## src/rtl/present_ctrl_pkg.sv

```systemverilog
// Shared constants and state encoding for the PRESENT-80 byte-serial host controller.
// Byte counts for key and plaintext, the command bit that requests a new key,
// and the counter terminal values derived from them.
package present_ctrl_pkg;

  typedef enum logic [2:0] {
    ST_IDLE,
    ST_KEY,
    ST_PT,
    ST_START,
    ST_RUN,
    ST_OUT
  } state_t;

  localparam int KEY_BYTES      = 10;
  localparam int PT_BYTES       = 8;
  localparam int CT_BYTES       = 8;
  localparam int CMD_NEWKEY_BIT = 0;

  // Terminal values of the 4-bit byte counter
  localparam logic [3:0] KEY_LAST = 4'(KEY_BYTES - 1);
  localparam logic [3:0] PT_LAST  = 4'(PT_BYTES - 1);
  localparam logic [3:0] OUT_LAST = 4'(CT_BYTES - 1);

endpackage

```

## src/rtl/byte_shift_reg.sv

```systemverilog
// Register of W bits that shifts one byte in at the LSB end (MSB-first streams)
// or loads a full word in parallel; the MSB byte is the next byte to leave.
// Parallel load wins over a shift in the same cycle.
module byte_shift_reg #(
  parameter int W = 64
) (
  input  logic         i_clk,
  input  logic         i_rst,
  input  logic         i_shift,
  input  logic [7:0]   i_byte,
  input  logic         i_load,
  input  logic [W-1:0] i_load_dat,
  output logic [W-1:0] o_q
);

  logic [W-1:0] r_q;

  // Load, shift-in, or hold; synchronous clear on reset
  always_ff @(posedge i_clk) begin
    if (i_rst) begin
      r_q <= '0;
    end else if (i_load) begin
      r_q <= i_load_dat;
    end else if (i_shift) begin
      r_q <= {r_q[W-9:0], i_byte};
    end
  end

  assign o_q = r_q;

endmodule

```

## src/rtl/present_byte_ctrl.sv

```systemverilog
// Byte-serial host controller: collects cmd/key/plaintext, starts the PRESENT core,
// returns the 64-bit ciphertext as 8 bytes MSB first.
// All handshake outputs are registered; OUT holds its byte while the host stalls.
module present_byte_ctrl
  import present_ctrl_pkg::*;
(
  input  logic        Clk_ik,
  input  logic        Reset_ir,
  input  logic [7:0]  InData_ib,
  input  logic        InValid_i,
  output logic        InReady_o,
  output logic [7:0]  OutData_ob,
  output logic        OutValid_o,
  input  logic        OutReady_i,
  output logic [79:0] Key_ob,
  output logic [63:0] PlainText_ob,
  output logic        Start_o,
  input  logic        Ready_i,
  input  logic [63:0] CipherText_ib,
  output logic        Busy_o
);

  state_t      r_state;
  logic [3:0]  r_cnt;
  logic        r_in_rdy;
  logic        r_out_vld;
  logic        r_start;
  logic        r_busy;

  logic        w_in_xfer;
  logic        w_out_xfer;
  logic        w_key_shift;
  logic        w_pt_shift;
  logic        w_ct_load;
  logic [63:0] w_ct_q;

  assign w_in_xfer   = r_in_rdy & InValid_i;
  assign w_out_xfer  = r_out_vld & OutReady_i;
  assign w_key_shift = w_in_xfer && (r_state == ST_KEY);
  assign w_pt_shift  = w_in_xfer && (r_state == ST_PT);
  assign w_ct_load   = (r_state == ST_RUN) && Ready_i;

  byte_shift_reg #(.W(80)) u_key_sr (
    .i_clk      (Clk_ik),
    .i_rst      (Reset_ir),
    .i_shift    (w_key_shift),
    .i_byte     (InData_ib),
    .i_load     (1'b0),
    .i_load_dat (80'd0),
    .o_q        (Key_ob)
  );

  byte_shift_reg #(.W(64)) u_pt_sr (
    .i_clk      (Clk_ik),
    .i_rst      (Reset_ir),
    .i_shift    (w_pt_shift),
    .i_byte     (InData_ib),
    .i_load     (1'b0),
    .i_load_dat (64'd0),
    .o_q        (PlainText_ob)
  );

  // Ciphertext register: loaded from the core, then emptied MSB byte first
  byte_shift_reg #(.W(64)) u_ct_sr (
    .i_clk      (Clk_ik),
    .i_rst      (Reset_ir),
    .i_shift    (w_out_xfer),
    .i_byte     (8'h00),
    .i_load     (w_ct_load),
    .i_load_dat (CipherText_ib),
    .o_q        (w_ct_q)
  );

  // Frame sequencer with registered handshake, start and busy outputs
  always_ff @(posedge Clk_ik) begin
    if (Reset_ir) begin
      r_state   <= ST_IDLE;
      r_cnt     <= 4'd0;
      r_in_rdy  <= 1'b1;
      r_out_vld <= 1'b0;
      r_start   <= 1'b0;
      r_busy    <= 1'b0;
    end else begin
      case (r_state)
        ST_IDLE: begin
          if (w_in_xfer) begin
            r_cnt  <= 4'd0;
            r_busy <= 1'b1;
            r_state <= InData_ib[CMD_NEWKEY_BIT] ? ST_KEY : ST_PT;
          end
        end
        ST_KEY: begin
          if (w_in_xfer) begin
            if (r_cnt == KEY_LAST) begin
              r_cnt   <= 4'd0;
              r_state <= ST_PT;
            end else begin
              r_cnt <= r_cnt + 4'd1;
            end
          end
        end
        ST_PT: begin
          if (w_in_xfer) begin
            if (r_cnt == PT_LAST) begin
              r_cnt    <= 4'd0;
              r_state  <= ST_START;
              r_in_rdy <= 1'b0;
              r_start  <= 1'b1;
            end else begin
              r_cnt <= r_cnt + 4'd1;
            end
          end
        end
        ST_START: begin
          // An idle core takes the start in this cycle; a busy one makes us wait
          if (Ready_i) begin
            r_state <= ST_RUN;
            r_start <= 1'b0;
          end
        end
        ST_RUN: begin
          if (Ready_i) begin
            r_cnt     <= 4'd0;
            r_state   <= ST_OUT;
            r_out_vld <= 1'b1;
          end
        end
        ST_OUT: begin
          if (w_out_xfer) begin
            if (r_cnt == OUT_LAST) begin
              r_state   <= ST_IDLE;
              r_out_vld <= 1'b0;
              r_in_rdy  <= 1'b1;
              r_busy    <= 1'b0;
            end else begin
              r_cnt <= r_cnt + 4'd1;
            end
          end
        end
        default: begin
          r_state   <= ST_IDLE;
          r_cnt     <= 4'd0;
          r_in_rdy  <= 1'b1;
          r_out_vld <= 1'b0;
          r_start   <= 1'b0;
          r_busy    <= 1'b0;
        end
      endcase
    end
  end

  assign InReady_o  = r_in_rdy;
  assign OutValid_o = r_out_vld;
  assign OutData_ob = w_ct_q[63:56];
  assign Start_o    = r_start;
  assign Busy_o     = r_busy;

endmodule
```

## config.mk

```make
export PLATFORM = asap7
export DESIGN_NAME = present_byte_ctrl
export DESIGN_NICKNAME = d
export VERILOG_FILES = /design/src/rtl/present_ctrl_pkg.sv /design/src/rtl/byte_shift_reg.sv /design/src/rtl/present_byte_ctrl.sv
export SDC_FILE = /design/constraint.sdc
export NUM_CORES = 1
export LEC_CHECK = 0
export BUFFER_PORTS_ARGS = -buffer_cell BUFx4_ASAP7_75t_R
export CAP_MARGIN = 10
export CORE_ASPECT_RATIO = 0.6
export CORE_MARGIN = 1
export CORE_UTILIZATION = 45
export CORNER = BC
export DETAILED_ROUTE_END_ITERATION = 10
export GPL_ROUTABILITY_DRIVEN = 0
export PLACE_DENSITY_LB_ADDON = 0.2
export SYNTH_ARGS = -nofsm -noshare
export SYNTH_HDL_FRONTEND = slang
export SYNTH_SLANG_ARGS = --single-unit
```

## constraint.sdc

```tcl
# times in ps, capacitances in fF
create_clock -name Clk_ik -period 340 [get_ports Clk_ik]
set_input_delay 68 -clock Clk_ik [delete_from_list [all_inputs] [get_ports Clk_ik]]
set_output_delay 68 -clock Clk_ik [all_outputs]
set_load 5 [all_outputs]
```

# Word level (Yosys, flattened, before mapping)

Cells that the tools add are included.

Register bits after elaboration: 219
Bits in latches: 0
Bits in writable memories: 0
Bits in read-only memories: 0
Output and inout bits: 156
Word-level logic and storage cells: 84
Memories kept: 0

Add/subtract/negate cells: 1
$mul: 0
Div/mod/pow operators: 0
Magnitude comparators: 0
Equal/unequal tests: 17
Shifts and indexed selects: 0
Multiplexer cells: 35
Bitwise logic cells: 7
Reductions and logical operators: 15

Operators by type and width:

| cell                                                | count |
|---|---|
| 2-to-1 mux 64 bit                                   | 2 |
| 2-to-1 mux 4 bit                                    | 8 |
| 2-to-1 mux 3 bit                                    | 9 |
| one-hot mux 4 bit (6 select lines)                  | 1 |
| one-hot mux 3 bit (6 select lines)                  | 1 |
| OR reduction 4 bit                                  | 4 |
| != test 2 bit, second input constant                | 7 |
| one-hot mux 1 bit (3 select lines)                  | 4 |
| AND reduction 4 bit                                 | 3 |
| 2-to-1 mux 1 bit                                    | 9 |
| AND reduction 9 bit                                 | 1 |
| AND reduction 7 bit                                 | 1 |
| equality test 3 x 2 -> 1 bit, second input constant | 2 |
| equality test 3 bit, second input constant          | 2 |
| != test 2 x 1 -> 1 bit, second input constant       | 3 |
| NOT 1 bit                                           | 5 |
| AND reduction 5 bit                                 | 1 |
| adder 4 x 1 -> 4 bit, second input constant         | 1 |
| equality test 4 x 3 -> 1 bit, second input constant | 1 |
| equality test 4 bit, second input constant          | 1 |
| equality test 3 x 1 -> 1 bit, second input constant | 1 |
| logical AND 1 bit                                   | 3 |
| zero test 3 bit                                     | 1 |
| AND 1 bit                                           | 2 |
| other kinds (2)                                     | 2 |

# Logic depth before layout (Yosys ltp)

Gate-level depths: netlist of the first run.

Depth after elaboration: 4
Depth in mapped cells: 8

# Cells and area by module

A second synthesis of the first run with hierarchy kept.

Cells, all modules: 1477
Area, all modules: 166.066 um^2

By module, submodules not included:

| module                        | times used | cells an instance | area an instance (um^2) | sequential area each (um^2) |
|---|---|---|---|---|
| byte_shift_reg at u_ct_sr ... | 2          | 420               | 47.020                  | 18.662 |
| byte_shift_reg at u_key_sr    | 1          | 525               | 59.647                  | 23.328 |
| present_byte_ctrl             | 1          | 112               | 12.378                  | 3.208 |

# Least setup slack after synthesis of the first run

Ideal clock, no wire load.

Kind: input -> register
From: input port Ready_i
To: register r_cnt[1]
Arrival: 187.8 ps
Data required time: 329.9 ps
Setup slack: 142.2 ps
Cell stages on the path: 6
Cells stage by stage: INVx1 > OA21x2 > OA211x2 > BUFx3 > OR3x1 > AO33x2

Cells in the longest elaborated chain, start to end: 2

RTL lines:

| item                          | line                     | source |
|---|---|---|
| start: declaration            | present_byte_ctrl.sv:18  | `input logic Ready_i,` |
| != test 2 bit (no line)       | --                       |  |
| AND reduction 7 bit (no line) | --                       |  |
| end signal: assignment        | present_byte_ctrl.sv:98  | `r_cnt <= r_cnt + 4'd1;` |
| end signal: assignment        | present_byte_ctrl.sv:110 | `r_cnt <= r_cnt + 4'd1;` |
| end signal: assignment        | present_byte_ctrl.sv:136 | `r_cnt <= r_cnt + 4'd1;` |
| end: declaration              | present_byte_ctrl.sv:24  | `logic [3:0] r_cnt;` |

No other way between the ends.
A chain may end at the register's enable or synchronous reset.

# Worst setup path in the final report of the first run

From: register r_state[0]
To: register u_key_sr.r_q[50], in the netlist u_key_sr.o_q[50]

Cells in the longest elaborated chain, start to end: 2

RTL lines:

| item                         | line                    | source |
|---|---|---|
| start: declaration           | present_byte_ctrl.sv:23 | `state_t r_state;` |
| start signal: assignment     | present_byte_ctrl.sv:89 | `r_state <= InData_ib[CMD_NEWKEY_BIT] ? ST_KEY : ST_PT;` |
| equality test 3 x 1 -> 1 bit | present_byte_ctrl.sv:39 | `assign w_key_shift = w_in_xfer && (r_state == ST_KEY);` |
| logical AND 1 bit            | present_byte_ctrl.sv:39 |  |
| end signal: assignment       | byte_shift_reg.sv:23    | `r_q <= i_load_dat;` |
| end signal: assignment       | byte_shift_reg.sv:25    | `r_q <= {r_q[W-9:0], i_byte};` |
| end: declaration             | byte_shift_reg.sv:16    | `logic [W-1:0] r_q;` |

No other way between the ends.

==> flow_summary.json, run 1 <==
{
  "outcome": "finished, final reports clean",
  "first_global_vias": 9499,
  "gr-total-overflow": 0,
  "timing.critical_path.to_type": "flip-flop",
  "initial_util": 0.457,
  "post-place-ws_ps": 80.2,
  "global_route.usage.total": 0.0959,
  "std_cell_rows": 51,
  "final_max_slew_viol_count": 0,
  "portBuffers": 232,
  "timing_worst_setup_path_type": "flip-flop to flip-flop",
  "worstPathMaxFanout": 49,
  "chipHeight_um": 16.0,
  "flops_latches_synth": 219,
  "timing_hold_violations_final": 0,
  "synth.lib_cells_used.distinct": 31,
  "die_width_um": 25.3,
  "syn-instance-count": 1113,
  "multi_input_gate_area_in_the_final_layout_um2": 65.2,
  "power.density_nw_per_um2": 21900,
  "clkSinkCount": 219,
  "drv.max_cap_violation_count": 0,
  "final_min_period_over_clock_period": 0.788,
  "design.portCount": 233,
  "cp_num_cells": 6,
  "routed_wire_length_per_instance_um": 2.39,
  "max-clock-path-buffers": 3,
  "netlist.top_cell.by_area": "DFFHQNx1_ASAP7_75t_R",
  "r2r_setup_slack_ps": 72,
  "synthFlopType": "DFFHQNx1_ASAP7_75t_R",
  "cts_tree": "done",
  "rsz0062_at_grt": "no",
  "worst-path-buf-inv": 2,
  "syn-mean-instance-area_um2": 0.131,
  "finalHoldWorstSlack_ps": 25.5,
  "worst-endpoint-arrival_ps": 321,
  "holdPathStages": 3,
  "synth.yosys.seq_area_share": 0.437,
  "fin_tns_setup_ps": 0,
  "nNetsFinal": 1345,
  "min-delay-path-class": "input port to flip-flop",
  "diodes": 0,
  "netlist_area_um2": 146,
  "totalWireLength_mm": 3.28,
  "drive_gt1_frac": 0.401,
  "clk_latency_ps": 63,
  "vias": 10500,
  "synth_warnings": 1,
  "maximum_single_stage_delay_on_the_critical_path_ps": 69,
  "ys_top_cells_by_count": "DFFHQNx1_ASAP7_75t_R (219), INVx1_ASAP7_75t_R (166), OA211x2_ASAP7_75t_R (148)",
  "design.die.area_um2": 403,
  "ant_nets": 0,
  "timing.reg2reg.worst_path_depth": 6,
  "clkTransAtPathRegs_ps": 18,
  "layout.filler_cells": 1627,
  "postSynthNetCount": 1190,
  "cp_data_required_time_ps": 393,
  "worst_clock_skew_ps": 8.20,
  "period_minus_slack_ps": 268,
  "first_pass_grt_wire_length_mm": 5.01,
  "maxSlewHeadroom": 0.518,
  "cts.repair_timing.setup_buffer_count": 0,
  "hpwlAfterDp_mm": 2.25,
  "synthMostInstantiatedCell": "DFFHQNx1_ASAP7_75t_R",
  "timing.final.setup_violations": 0,
  "drt_drc_violations_left": 0,
  "clock_buffers_created_by_tritoncts": 13,
  "tightestPinTransition_ps": 154,
  "detail_route.vias_per_cell": 7.66,
  "synthDominantCellAreaShare": 0.437,
  "path_delay_family": "simple AND/OR/NAND/NOR gates",
  "irDropWorstVdd_v": 0.00564,
  "post_cts_hold_buffer_count": 0,
  "static-leakage-power_uw": 0.118,
  "timing.fmax_mhz": 3730,
  "fin_ws_ps": 72.1,
  "detail_route.first_pass.iterations": 4,
  "async_reset_ff_frac": 0,
  "grt_start_max_net_pins": 66,
  "worst_path_max_delay_cell": "DFFHQNx1_ASAP7_75t_R",
  "area.sequential_um2": 63.9,
  "cp_cell_sequence": "INVx2, AND2x2, AND3x4, BUFx3, NAND2x1, OA211x2",
  "clock-root-buffer": "BUFx8_ASAP7_75t_R",
  "coreArea_um2": 320,
  "post-layout-total-power_uw": 3720,
  "flow.area_growth_from_synthesis_pct": 16.6,
  "synth.area.top_cells": "DFFHQNx1_ASAP7_75t_R (44%), OA211x2_ASAP7_75t_R (12%), AND3x1_ASAP7_75t_R (7.1%), AOI211x1_ASAP7_75t_R (6.6%), NAND2x1_ASAP7_75t_R (5.1%)",
  "drt_iter0_markers": 254,
  "post_cts_resize_count": 0,
  "cts_htree_levels": 1,
  "critical_path.startpoint_type": "flip-flop"
}
state kept, by name, indices dropped and copies added, names as in the netlist:
signal and flops:
Busy_o 1, InReady_o 1, OutValid_o 1, Start_o 1, r_cnt 4, r_state 3
u_ct_sr.o_q 64, u_key_sr.o_q 80, u_pt_sr.o_q 64
final timing paths:
kind                                               from                            end
worst max-delay path            r_state[0]$_SDFFE_PP0P_  u_key_sr.o_q[50]$_SDFFE_PP0P_
worst min-delay path                   CipherText_ib[5]    u_ct_sr.o_q[5]$_SDFFE_PP0P_
worst max register to register  r_state[0]$_SDFFE_PP0P_  u_key_sr.o_q[50]$_SDFFE_PP0P_
worst min register to register   InReady_o$_SDFFE_PP1P_         InReady_o$_SDFFE_PP1P_
layout make-up:
type / count / share of cell area
inverter: 168 / 0.0436
clock buffer: 18 / 0.0264
clock inverter: 2 / 0.00171
sequential: 219 / 0.375
timing repair buffer: 254 / 0.153
tap: 102 / 0.0175
multi-input combinational: 612 / 0.383
metrics by stage:
step,utilization,std cells,instance area (um^2)
6_report,0.533,1375,170
5_1_grt,0.533,1375,170
4_1_cts,0.533,1375,170
3_5_place_dp,0.518,1355,166
3_3_place_gp,0.518,1355,166
2_1_floorplan,-,1113,146
per-layer routing:
| layer | GRT usage | vias to the layer above | share of wire | wire length, um |
|---|---|---|---|---|
| M7 | 0 | - | 0 | 0 |
| M4 | 0.0336 | 185 | 0.088 | 290 |
| M3 | 0.164 | 580 | 0.42 | 1370 |
| M1 | - | 4107 | - | - |
| M2 | 0.248 | 5664 | 0.44 | 1450 |
| M6 | 0 | 0 | 0 | 0 |
| M5 | 0.0262 | 0 | 0.053 | 173 |
logic make-up (layout without fill, tap and decap cells):
group / Yosys count / after routing / synth area share
buf+inv: 282 / 442 / 0.118
simple gates: 256 / 256 / 0.156
compound gates: 356 / 356 / 0.289
flops: 219 / 219 / 0.437
where the power goes:
| group | switching, uW | internal [uW] |
|---|---|---|
| Clock | 350 | 373 |
| Sequential | 140 | 1360 |
| Combinational | 803 | 700 |
placed cells by master (no fill, tap or decap), types with 2 or more instances in the layout:
| master | count |
|---|---|
| BUFx3_ASAP7_75t_R | 14 |
| AND3x1_ASAP7_75t_R | 118 |
| DFFHQNx1_ASAP7_75t_R | 219 |
| BUFx8_ASAP7_75t_R | 3 |
| AO21x1_ASAP7_75t_R | 66 |
| BUFx12_ASAP7_75t_R | 2 |
| BUFx16f_ASAP7_75t_R | 10 |
| OR4x1_ASAP7_75t_R | 7 |
| AO221x1_ASAP7_75t_R | 2 |
| AO33x2_ASAP7_75t_R | 2 |
| OA21x2_ASAP7_75t_R | 61 |
| AO211x2_ASAP7_75t_R | 2 |
| INVx1_ASAP7_75t_R | 165 |
| OR3x1_ASAP7_75t_R | 14 |
| OAI21x1_ASAP7_75t_R | 4 |
| NOR2x1_ASAP7_75t_R | 6 |
| BUFx6f_ASAP7_75t_R | 8 |
| NAND2x1_ASAP7_75t_R | 85 |
| OR2x2_ASAP7_75t_R | 11 |
| AOI211x1_ASAP7_75t_R | 55 |
| AND4x1_ASAP7_75t_R | 2 |
| NOR3x1_ASAP7_75t_R | 2 |
| INVx3_ASAP7_75t_R | 3 |
| BUFx4_ASAP7_75t_R | 232 |
| AND2x2_ASAP7_75t_R | 5 |
| AO32x1_ASAP7_75t_R | 3 |
| OA211x2_ASAP7_75t_R | 148 |
| BUFx4f_ASAP7_75t_R | 2 |
| AOI21x1_ASAP7_75t_R | 13 |
worst register-to-register path, stage delays in order, from the launching register on:
cell                  delay, ps
DFFHQNx1_ASAP7_75t_R         69
INVx2_ASAP7_75t_R            19
AND2x2_ASAP7_75t_R           26
AND3x4_ASAP7_75t_R           43
BUFx3_ASAP7_75t_R            64
NAND2x1_ASAP7_75t_R          18
OA211x2_ASAP7_75t_R          20
(Power assumes the default switching activity.)
==> run 2, diff against run 1 <==
==> constraint.sdc (replaced) <==
# times in ps, capacitances in fF
create_clock -name Clk_ik -period 260 [get_ports Clk_ik]
set_input_delay 52 -clock Clk_ik [delete_from_list [all_inputs] [get_ports Clk_ik]]
set_output_delay 52 -clock Clk_ik [all_outputs]
set_load 5 [all_outputs]
==> flow_summary.json, run 2 (synthesized netlist as in run 1, its figures left out) <==
{
  "worstPathMaxFanout": 14,
  "layout.filler_cells": 1640,
  "layout_commonest_cell": "BUFx4_ASAP7_75t_R",
  "routed_wire_length_per_instance_um": 2.37,
  "cts_htree_levels": 1,
  "outcome": "finished, final reports clean",
  "min-delay-path-class": "input port to flip-flop",
  "power_report.internal_total_uw": 3150,
  "worst_clock_skew_ps": 5.70,
  "post_dp_cell_area_um2": 166,
  "drt_iter0_markers": 285,
  "max-clock-path-buffers": 3,
  "clkTransAtPathRegs_ps": 15,
  "finalHoldWorstSlack_ps": 10.1,
  "timing_hold_violations_final": 0,
  "post_cts_resize_count": 0,
  "nNetsFinal": 1349,
  "cp_data_required_time_ps": 208,
  "post_cts_hold_buffer_count": 0,
  "portBuffers": 232,
  "period_minus_slack_ps": 235,
  "drt_drc_violations_left": 0,
  "pwr-share-clk": 0.186,
  "path_delay_family": "buffers and inverters",
  "timing.final.setup_violations": 0,
  "detail_route.first_pass.iterations": 4,
  "diodes": 0,
  "first_global_vias": 9585,
  "fin_tns_setup_ps": 0,
  "gr-total-overflow": 0,
  "drv.max_cap_violation_count": 0,
  "chipHeight_um": 16.0,
  "hpwlAfterDp_mm": 2.27,
  "drive_gt1_frac": 0.402,
  "final_min_period_over_clock_period": 0.904,
  "clock-root-buffer": "BUFx8_ASAP7_75t_R",
  "clock_buffers_created_by_tritoncts": 12,
  "coreArea_um2": 320,
  "maximum_single_stage_delay_on_the_critical_path_ps": 39,
  "initial_util": 0.457,
  "detail_route.vias_per_cell": 7.62,
  "std_cell_rows": 51,
  "clkSinkCount": 219,
  "total_switching_power_uw": 1670,
  "rsz0062_at_grt": "no",
  "ant_nets": 0,
  "global_route.usage.total": 0.0963,
  "vias": 10500,
  "tightestPinTransition_ps": 133,
  "power.density_nw_per_um2": 28300,
  "cts_tree": "done",
  "design.die.area_um2": 403,
  "final_max_slew_viol_count": 0,
  "static-leakage-power_uw": 0.118,
  "cts.repair_timing.setup_buffer_count": 0,
  "timing.fmax_mhz": 4260,
  "cp_cell_sequence": "INVx1, BUFx3, BUFx4",
  "m4_length_um": 300,
  "total_m3_wirelength_after_detailed_routing_mm": 1.35,
  "timing_worst_setup_path_type": "flip-flop to primary output",
  "critical_path.startpoint_type": "flip-flop",
  "design.portCount": 233,
  "maxSlewHeadroom": 0.584,
  "first_pass_grt_wire_length_mm": 5.06,
  "finish.instance_area_um2": 170,
  "layout.cells.most_common_list": "BUFx4_ASAP7_75t_R (232), DFFHQNx1_ASAP7_75t_R (219), INVx1_ASAP7_75t_R (165), OA211x2_ASAP7_75t_R (148), AND3x1_ASAP7_75t_R (118)",
  "clk_latency_ps": 64,
  "largest_reg_flops": 80,
  "worst-path-buf-inv": 3,
  "irDropWorstVdd_v": 0.00813,
  "flow.area_growth_from_synthesis_pct": 16.6,
  "worst-endpoint-arrival_ps": 183,
  "share_comb_of_total_power": 0.411,
  "die_width_um": 25.3,
  "power_frac_seq": 0.404,
  "worst_path_max_delay_cell": "DFFHQNx1_ASAP7_75t_R",
  "totalWireLength_mm": 3.27,
  "detail_route.wirelength.m2_mm": 1.46,
  "timing.critical_path.to_type": "primary output",
  "grt_start_max_net_pins": 65,
  "netSwitchingFraction": 0.347
}
==> run 2: cell count changes in the layout (fill, tap and decap cells not counted) <==
cell and delta:
INVx5_ASAP7_75t_R +1, BUFx6f_ASAP7_75t_R +1, BUFx12_ASAP7_75t_R -1, BUFx3_ASAP7_75t_R +4, INVx3_ASAP7_75t_R -1, INVx13_ASAP7_75t_R -1
==> run 2: routing by layer <==
layer	track usage	part of all wire	up-vias
M3	0.161	0.41	564
M1	-	-	4114
M6	0	0	0
M2	0.253	0.45	5651
M4	0.0348	0.092	174
M7	0	0	-
M5	0.0247	0.050	0
==> run 2: layout make-up <==
class / count / area (um^2) / area share
Inverter: 168 / 7.42 / 0.0435
Timing Repair Buffer: 259 / 26.6 / 0.156
Clock inverter: 1 / 0.102 / 0.000599
Sequential cell: 219 / 63.9 / 0.375
Tap cell: 102 / 2.97 / 0.0175
Clock buffer: 17 / 4.27 / 0.0251
Multi-Input combinational cell: 612 / 65.2 / 0.383
==> run 2: worst reg2reg max path: cells and delay by family (launching register included) <==
family                 cells  stage delay [ps]
AOI/OAI and AO/OA          1               22
buffers and inverters      2               41
DFF                        1               66
and+or+nand+nor            3               93
==> run 2: power groups by stage <==
stage | Clock (uW) | Combinational [uW] | Sequential [uW]
final | 895 | 1980 | 1950
after detailed placement | 0 | 1980 | 1990
after CTS | 902 | 1990 | 1950
after global routing | 934 | 2070 | 1960
after global placement | 0 | 1980 | 1990
after floorplan | 0 | 1550 | 1960
==> run 2: metrics by stage <==
step	util	instances	setup slack, ps	total power [uW]
finish	0.533	1378	25.0	4820
global route	0.533	1378	15.2	4960
CTS	0.533	1378	22.8	4840
detailed placement	0.519	1360	38.5	3980
global placement	0.519	1360	40.6	3970
floorplan	-	1113	73.2	3510
==> run 2: final timing paths <==
path	start	slack (ps)	endpoint	depth (start not counted)
setup reg to reg	r_state[0]$_SDFFE_PP0P_	29	u_key_sr.o_q[30]$_SDFFE_PP0P_	6
setup / recovery	OutValid_o$_SDFFE_PP0P_	25	OutValid_o	3
hold reg to reg	InReady_o$_SDFFE_PP1P_	43	InReady_o$_SDFFE_PP1P_	1
hold / removal	CipherText_ib[4]	10	u_ct_sr.o_q[4]$_SDFFE_PP0P_	3
==> run 3, diff against run 2 <==
--- a/config.mk
+++ b/config.mk
@@ -8,12 +8,12 @@
 export BUFFER_PORTS_ARGS = -buffer_cell BUFx4_ASAP7_75t_R
 export CAP_MARGIN = 10
 export CORE_ASPECT_RATIO = 0.6
-export CORE_MARGIN = 1
 export CORE_UTILIZATION = 45
 export CORNER = BC
 export DETAILED_ROUTE_END_ITERATION = 10
 export GPL_ROUTABILITY_DRIVEN = 0
 export PLACE_DENSITY_LB_ADDON = 0.2
+export SETUP_SLACK_MARGIN = 15.0
 export SYNTH_ARGS = -nofsm -noshare
 export SYNTH_HDL_FRONTEND = slang
 export SYNTH_SLANG_ARGS = --single-unit
==> constraint.sdc (replaced) <==
# times in ps, capacitances in fF
create_clock -name Clk_ik -period 300 [get_ports Clk_ik]
set_input_delay 60 -clock Clk_ik [delete_from_list [all_inputs] [get_ports Clk_ik]]
set_output_delay 60 -clock Clk_ik [all_outputs]
set_load 5 [all_outputs]
==> flow_summary.json, run 3 (synthesized netlist as in run 1, its figures left out) <==
{
  "irDropWorstVdd_v": 0.00611,
  "worst-path-buf-inv": 2,
  "coreArea_um2": 320,
  "timing_worst_setup_path_type": "flip-flop to flip-flop",
  "initial_util": 0.457,
  "first_pass_grt_wire_length_mm": 4.97,
  "static-leakage-power_uw": 0.119,
  "critical_path.startpoint_type": "flip-flop",
  "gr-total-overflow": 0,
  "cp_num_cells": 5,
  "design.portCount": 233,
  "layout.filler_cells": 1617,
  "drt_iter0_markers": 347,
  "clock-root-buffer": "BUFx8_ASAP7_75t_R",
  "finish.instance_area_um2": 171,
  "first_global_vias": 9450,
  "final_cell_count_no_fill": 1374,
  "fin_ws_ps": 49.7,
  "post_cts_hold_buffer_count": 0,
  "min-delay-path-class": "input port to flip-flop",
  "grt_start_max_net_pins": 117,
  "layout_commonest_cell": "BUFx4_ASAP7_75t_R",
  "drive_gt1_frac": 0.400,
  "detail_route.first_pass.iterations": 4,
  "vias": 10500,
  "clkTransAtPathRegs_ps": 17,
  "hpwlAfterDp_mm": 2.19,
  "drt_drc_violations_left": 0,
  "worstPathMaxFanout": 64,
  "timing.critical_path.to_type": "flip-flop",
  "clk_latency_ps": 62,
  "maximum_single_stage_delay_on_the_critical_path_ps": 67,
  "final_min_period_over_clock_period": 0.834,
  "diodes": 0,
  "portBuffers": 232,
  "worst_clock_skew_ps": 6.90,
  "detail_route.vias_per_cell": 7.65,
  "cp_data_required_time_ps": 356,
  "clock_buffers_created_by_tritoncts": 13,
  "timing.final.setup_violations": 0,
  "path_delay_family": "flip-flops",
  "rsz0062_at_grt": "no",
  "cts_htree_levels": 1,
  "post_cts_resize_count": 0,
  "design.die.area_um2": 403,
  "max-clock-path-buffers": 3,
  "maxSlewHeadroom": 0.512,
  "power.density_nw_per_um2": 25100,
  "global_route.usage.total": 0.0950,
  "flow.area_growth_from_synthesis_pct": 17.2,
  "multi_input_gate_area_in_the_final_layout_um2": 65.2,
  "numPlacedInstances": 1354,
  "drv.max_cap_violation_count": 0,
  "totalWireLength_mm": 3.25,
  "largest_reg_flops": 80,
  "routed_wire_length_per_instance_um": 2.37,
  "tightestPinTransition_ps": 156,
  "holdPathStages": 3,
  "cp_cell_sequence": "INVx1, AND3x2, NAND2x1, BUFx6f, OA211x2",
  "chipHeight_um": 16.0,
  "cts.repair_timing.setup_buffer_count": 0,
  "fin_tns_setup_ps": 0,
  "final_max_slew_viol_count": 0,
  "nNetsFinal": 1344,
  "std_cell_rows": 51,
  "timing.reg2reg.worst_path_depth": 5,
  "die_width_um": 25.3,
  "worst_path_max_delay_cell": "DFFHQNx1_ASAP7_75t_R",
  "cts_tree": "done",
  "outcome": "finished, final reports clean",
  "ant_nets": 0,
  "clkSinkCount": 219,
  "post-place-ws_ps": 67.0,
  "period_minus_slack_ps": 250,
  "timing_hold_violations_final": 0,
  "layout.cells.most_common_list": "BUFx4_ASAP7_75t_R (232), DFFHQNx1_ASAP7_75t_R (219), INVx1_ASAP7_75t_R (165), OA211x2_ASAP7_75t_R (148), AND3x1_ASAP7_75t_R (118)",
  "worst-endpoint-arrival_ps": 306,
  "area.sequential_um2": 63.9,
  "timing.fmax_mhz": 4000,
  "post_dp_cell_area_um2": 166
}
==> run 3: changes by cell type in the layout (fill, tap and decap cells not counted), sizes merged <==
cell,before,now
BUF,276,272
INV,169,168
CKINVDC,0,1
==> run 3: power breakdown <==
| group | switching [uW] | total, uW | internal (uW) |
|---|---|---|---|
| combinational | 927 | 1730 | 798 |
| sequential | 142 | 1680 | 1540 |
| clock | 405 | 889 | 485 |
==> run 3: stage by stage <==
stage | hold slack [ps] | util | total power, uW
finish | 18.5 | 0.536 | 4290
detailed placement | 42.2 | 0.518 | 3450
floorplan | 39.7 | - | 3040
global placement | 41.4 | 0.518 | 3440
global route | 15.0 | 0.536 | 4420
CTS | 16.5 | 0.536 | 4310
==> run 3: worst register-to-register path: stages (launching register included) <==
cell,delay (ps)
DFFHQNx1_ASAP7_75t_R,67
INVx1_ASAP7_75t_R,35
AND3x2_ASAP7_75t_R,34
NAND2x1_ASAP7_75t_R,10
BUFx6f_ASAP7_75t_R,19
OA211x2_ASAP7_75t_R,82
==> run 3: path summary, 6_finish.rpt <==
kind / end / slack, ps / startpoint
max: u_pt_sr.o_q[8]$_SDFFE_PP0P_ / 50 / r_state[1]$_SDFFE_PP0P_
min: u_ct_sr.o_q[0]$_SDFFE_PP0P_ / 19 / CipherText_ib[0]
max reg2reg: u_pt_sr.o_q[8]$_SDFFE_PP0P_ / 50 / r_state[1]$_SDFFE_PP0P_
min reg2reg: InReady_o$_SDFFE_PP1P_ / 42 / InReady_o$_SDFFE_PP1P_
==> run 3: final cells by class <==
cell class                 count  share of cell area
clock buffer                  19              0.0298
clock inverter                 1             0.00238
inverter                     168              0.0433
multi-input combinational    612               0.381
sequential                   219               0.373
tap                          102              0.0174
timing repair buffer         253               0.153
==> run 3: per-layer routing <==
| layer | wire length (um) | track usage | up-vias |
|---|---|---|---|
| M7 | 0 | 0 | - |
| M6 | 0 | 0 | 0 |
| M5 | 179 | 0.0271 | 0 |
| M4 | 286 | 0.0334 | 182 |
| M3 | 1340 | 0.160 | 596 |
| M2 | 1450 | 0.247 | 5626 |
| M1 | - | - | 4105 |
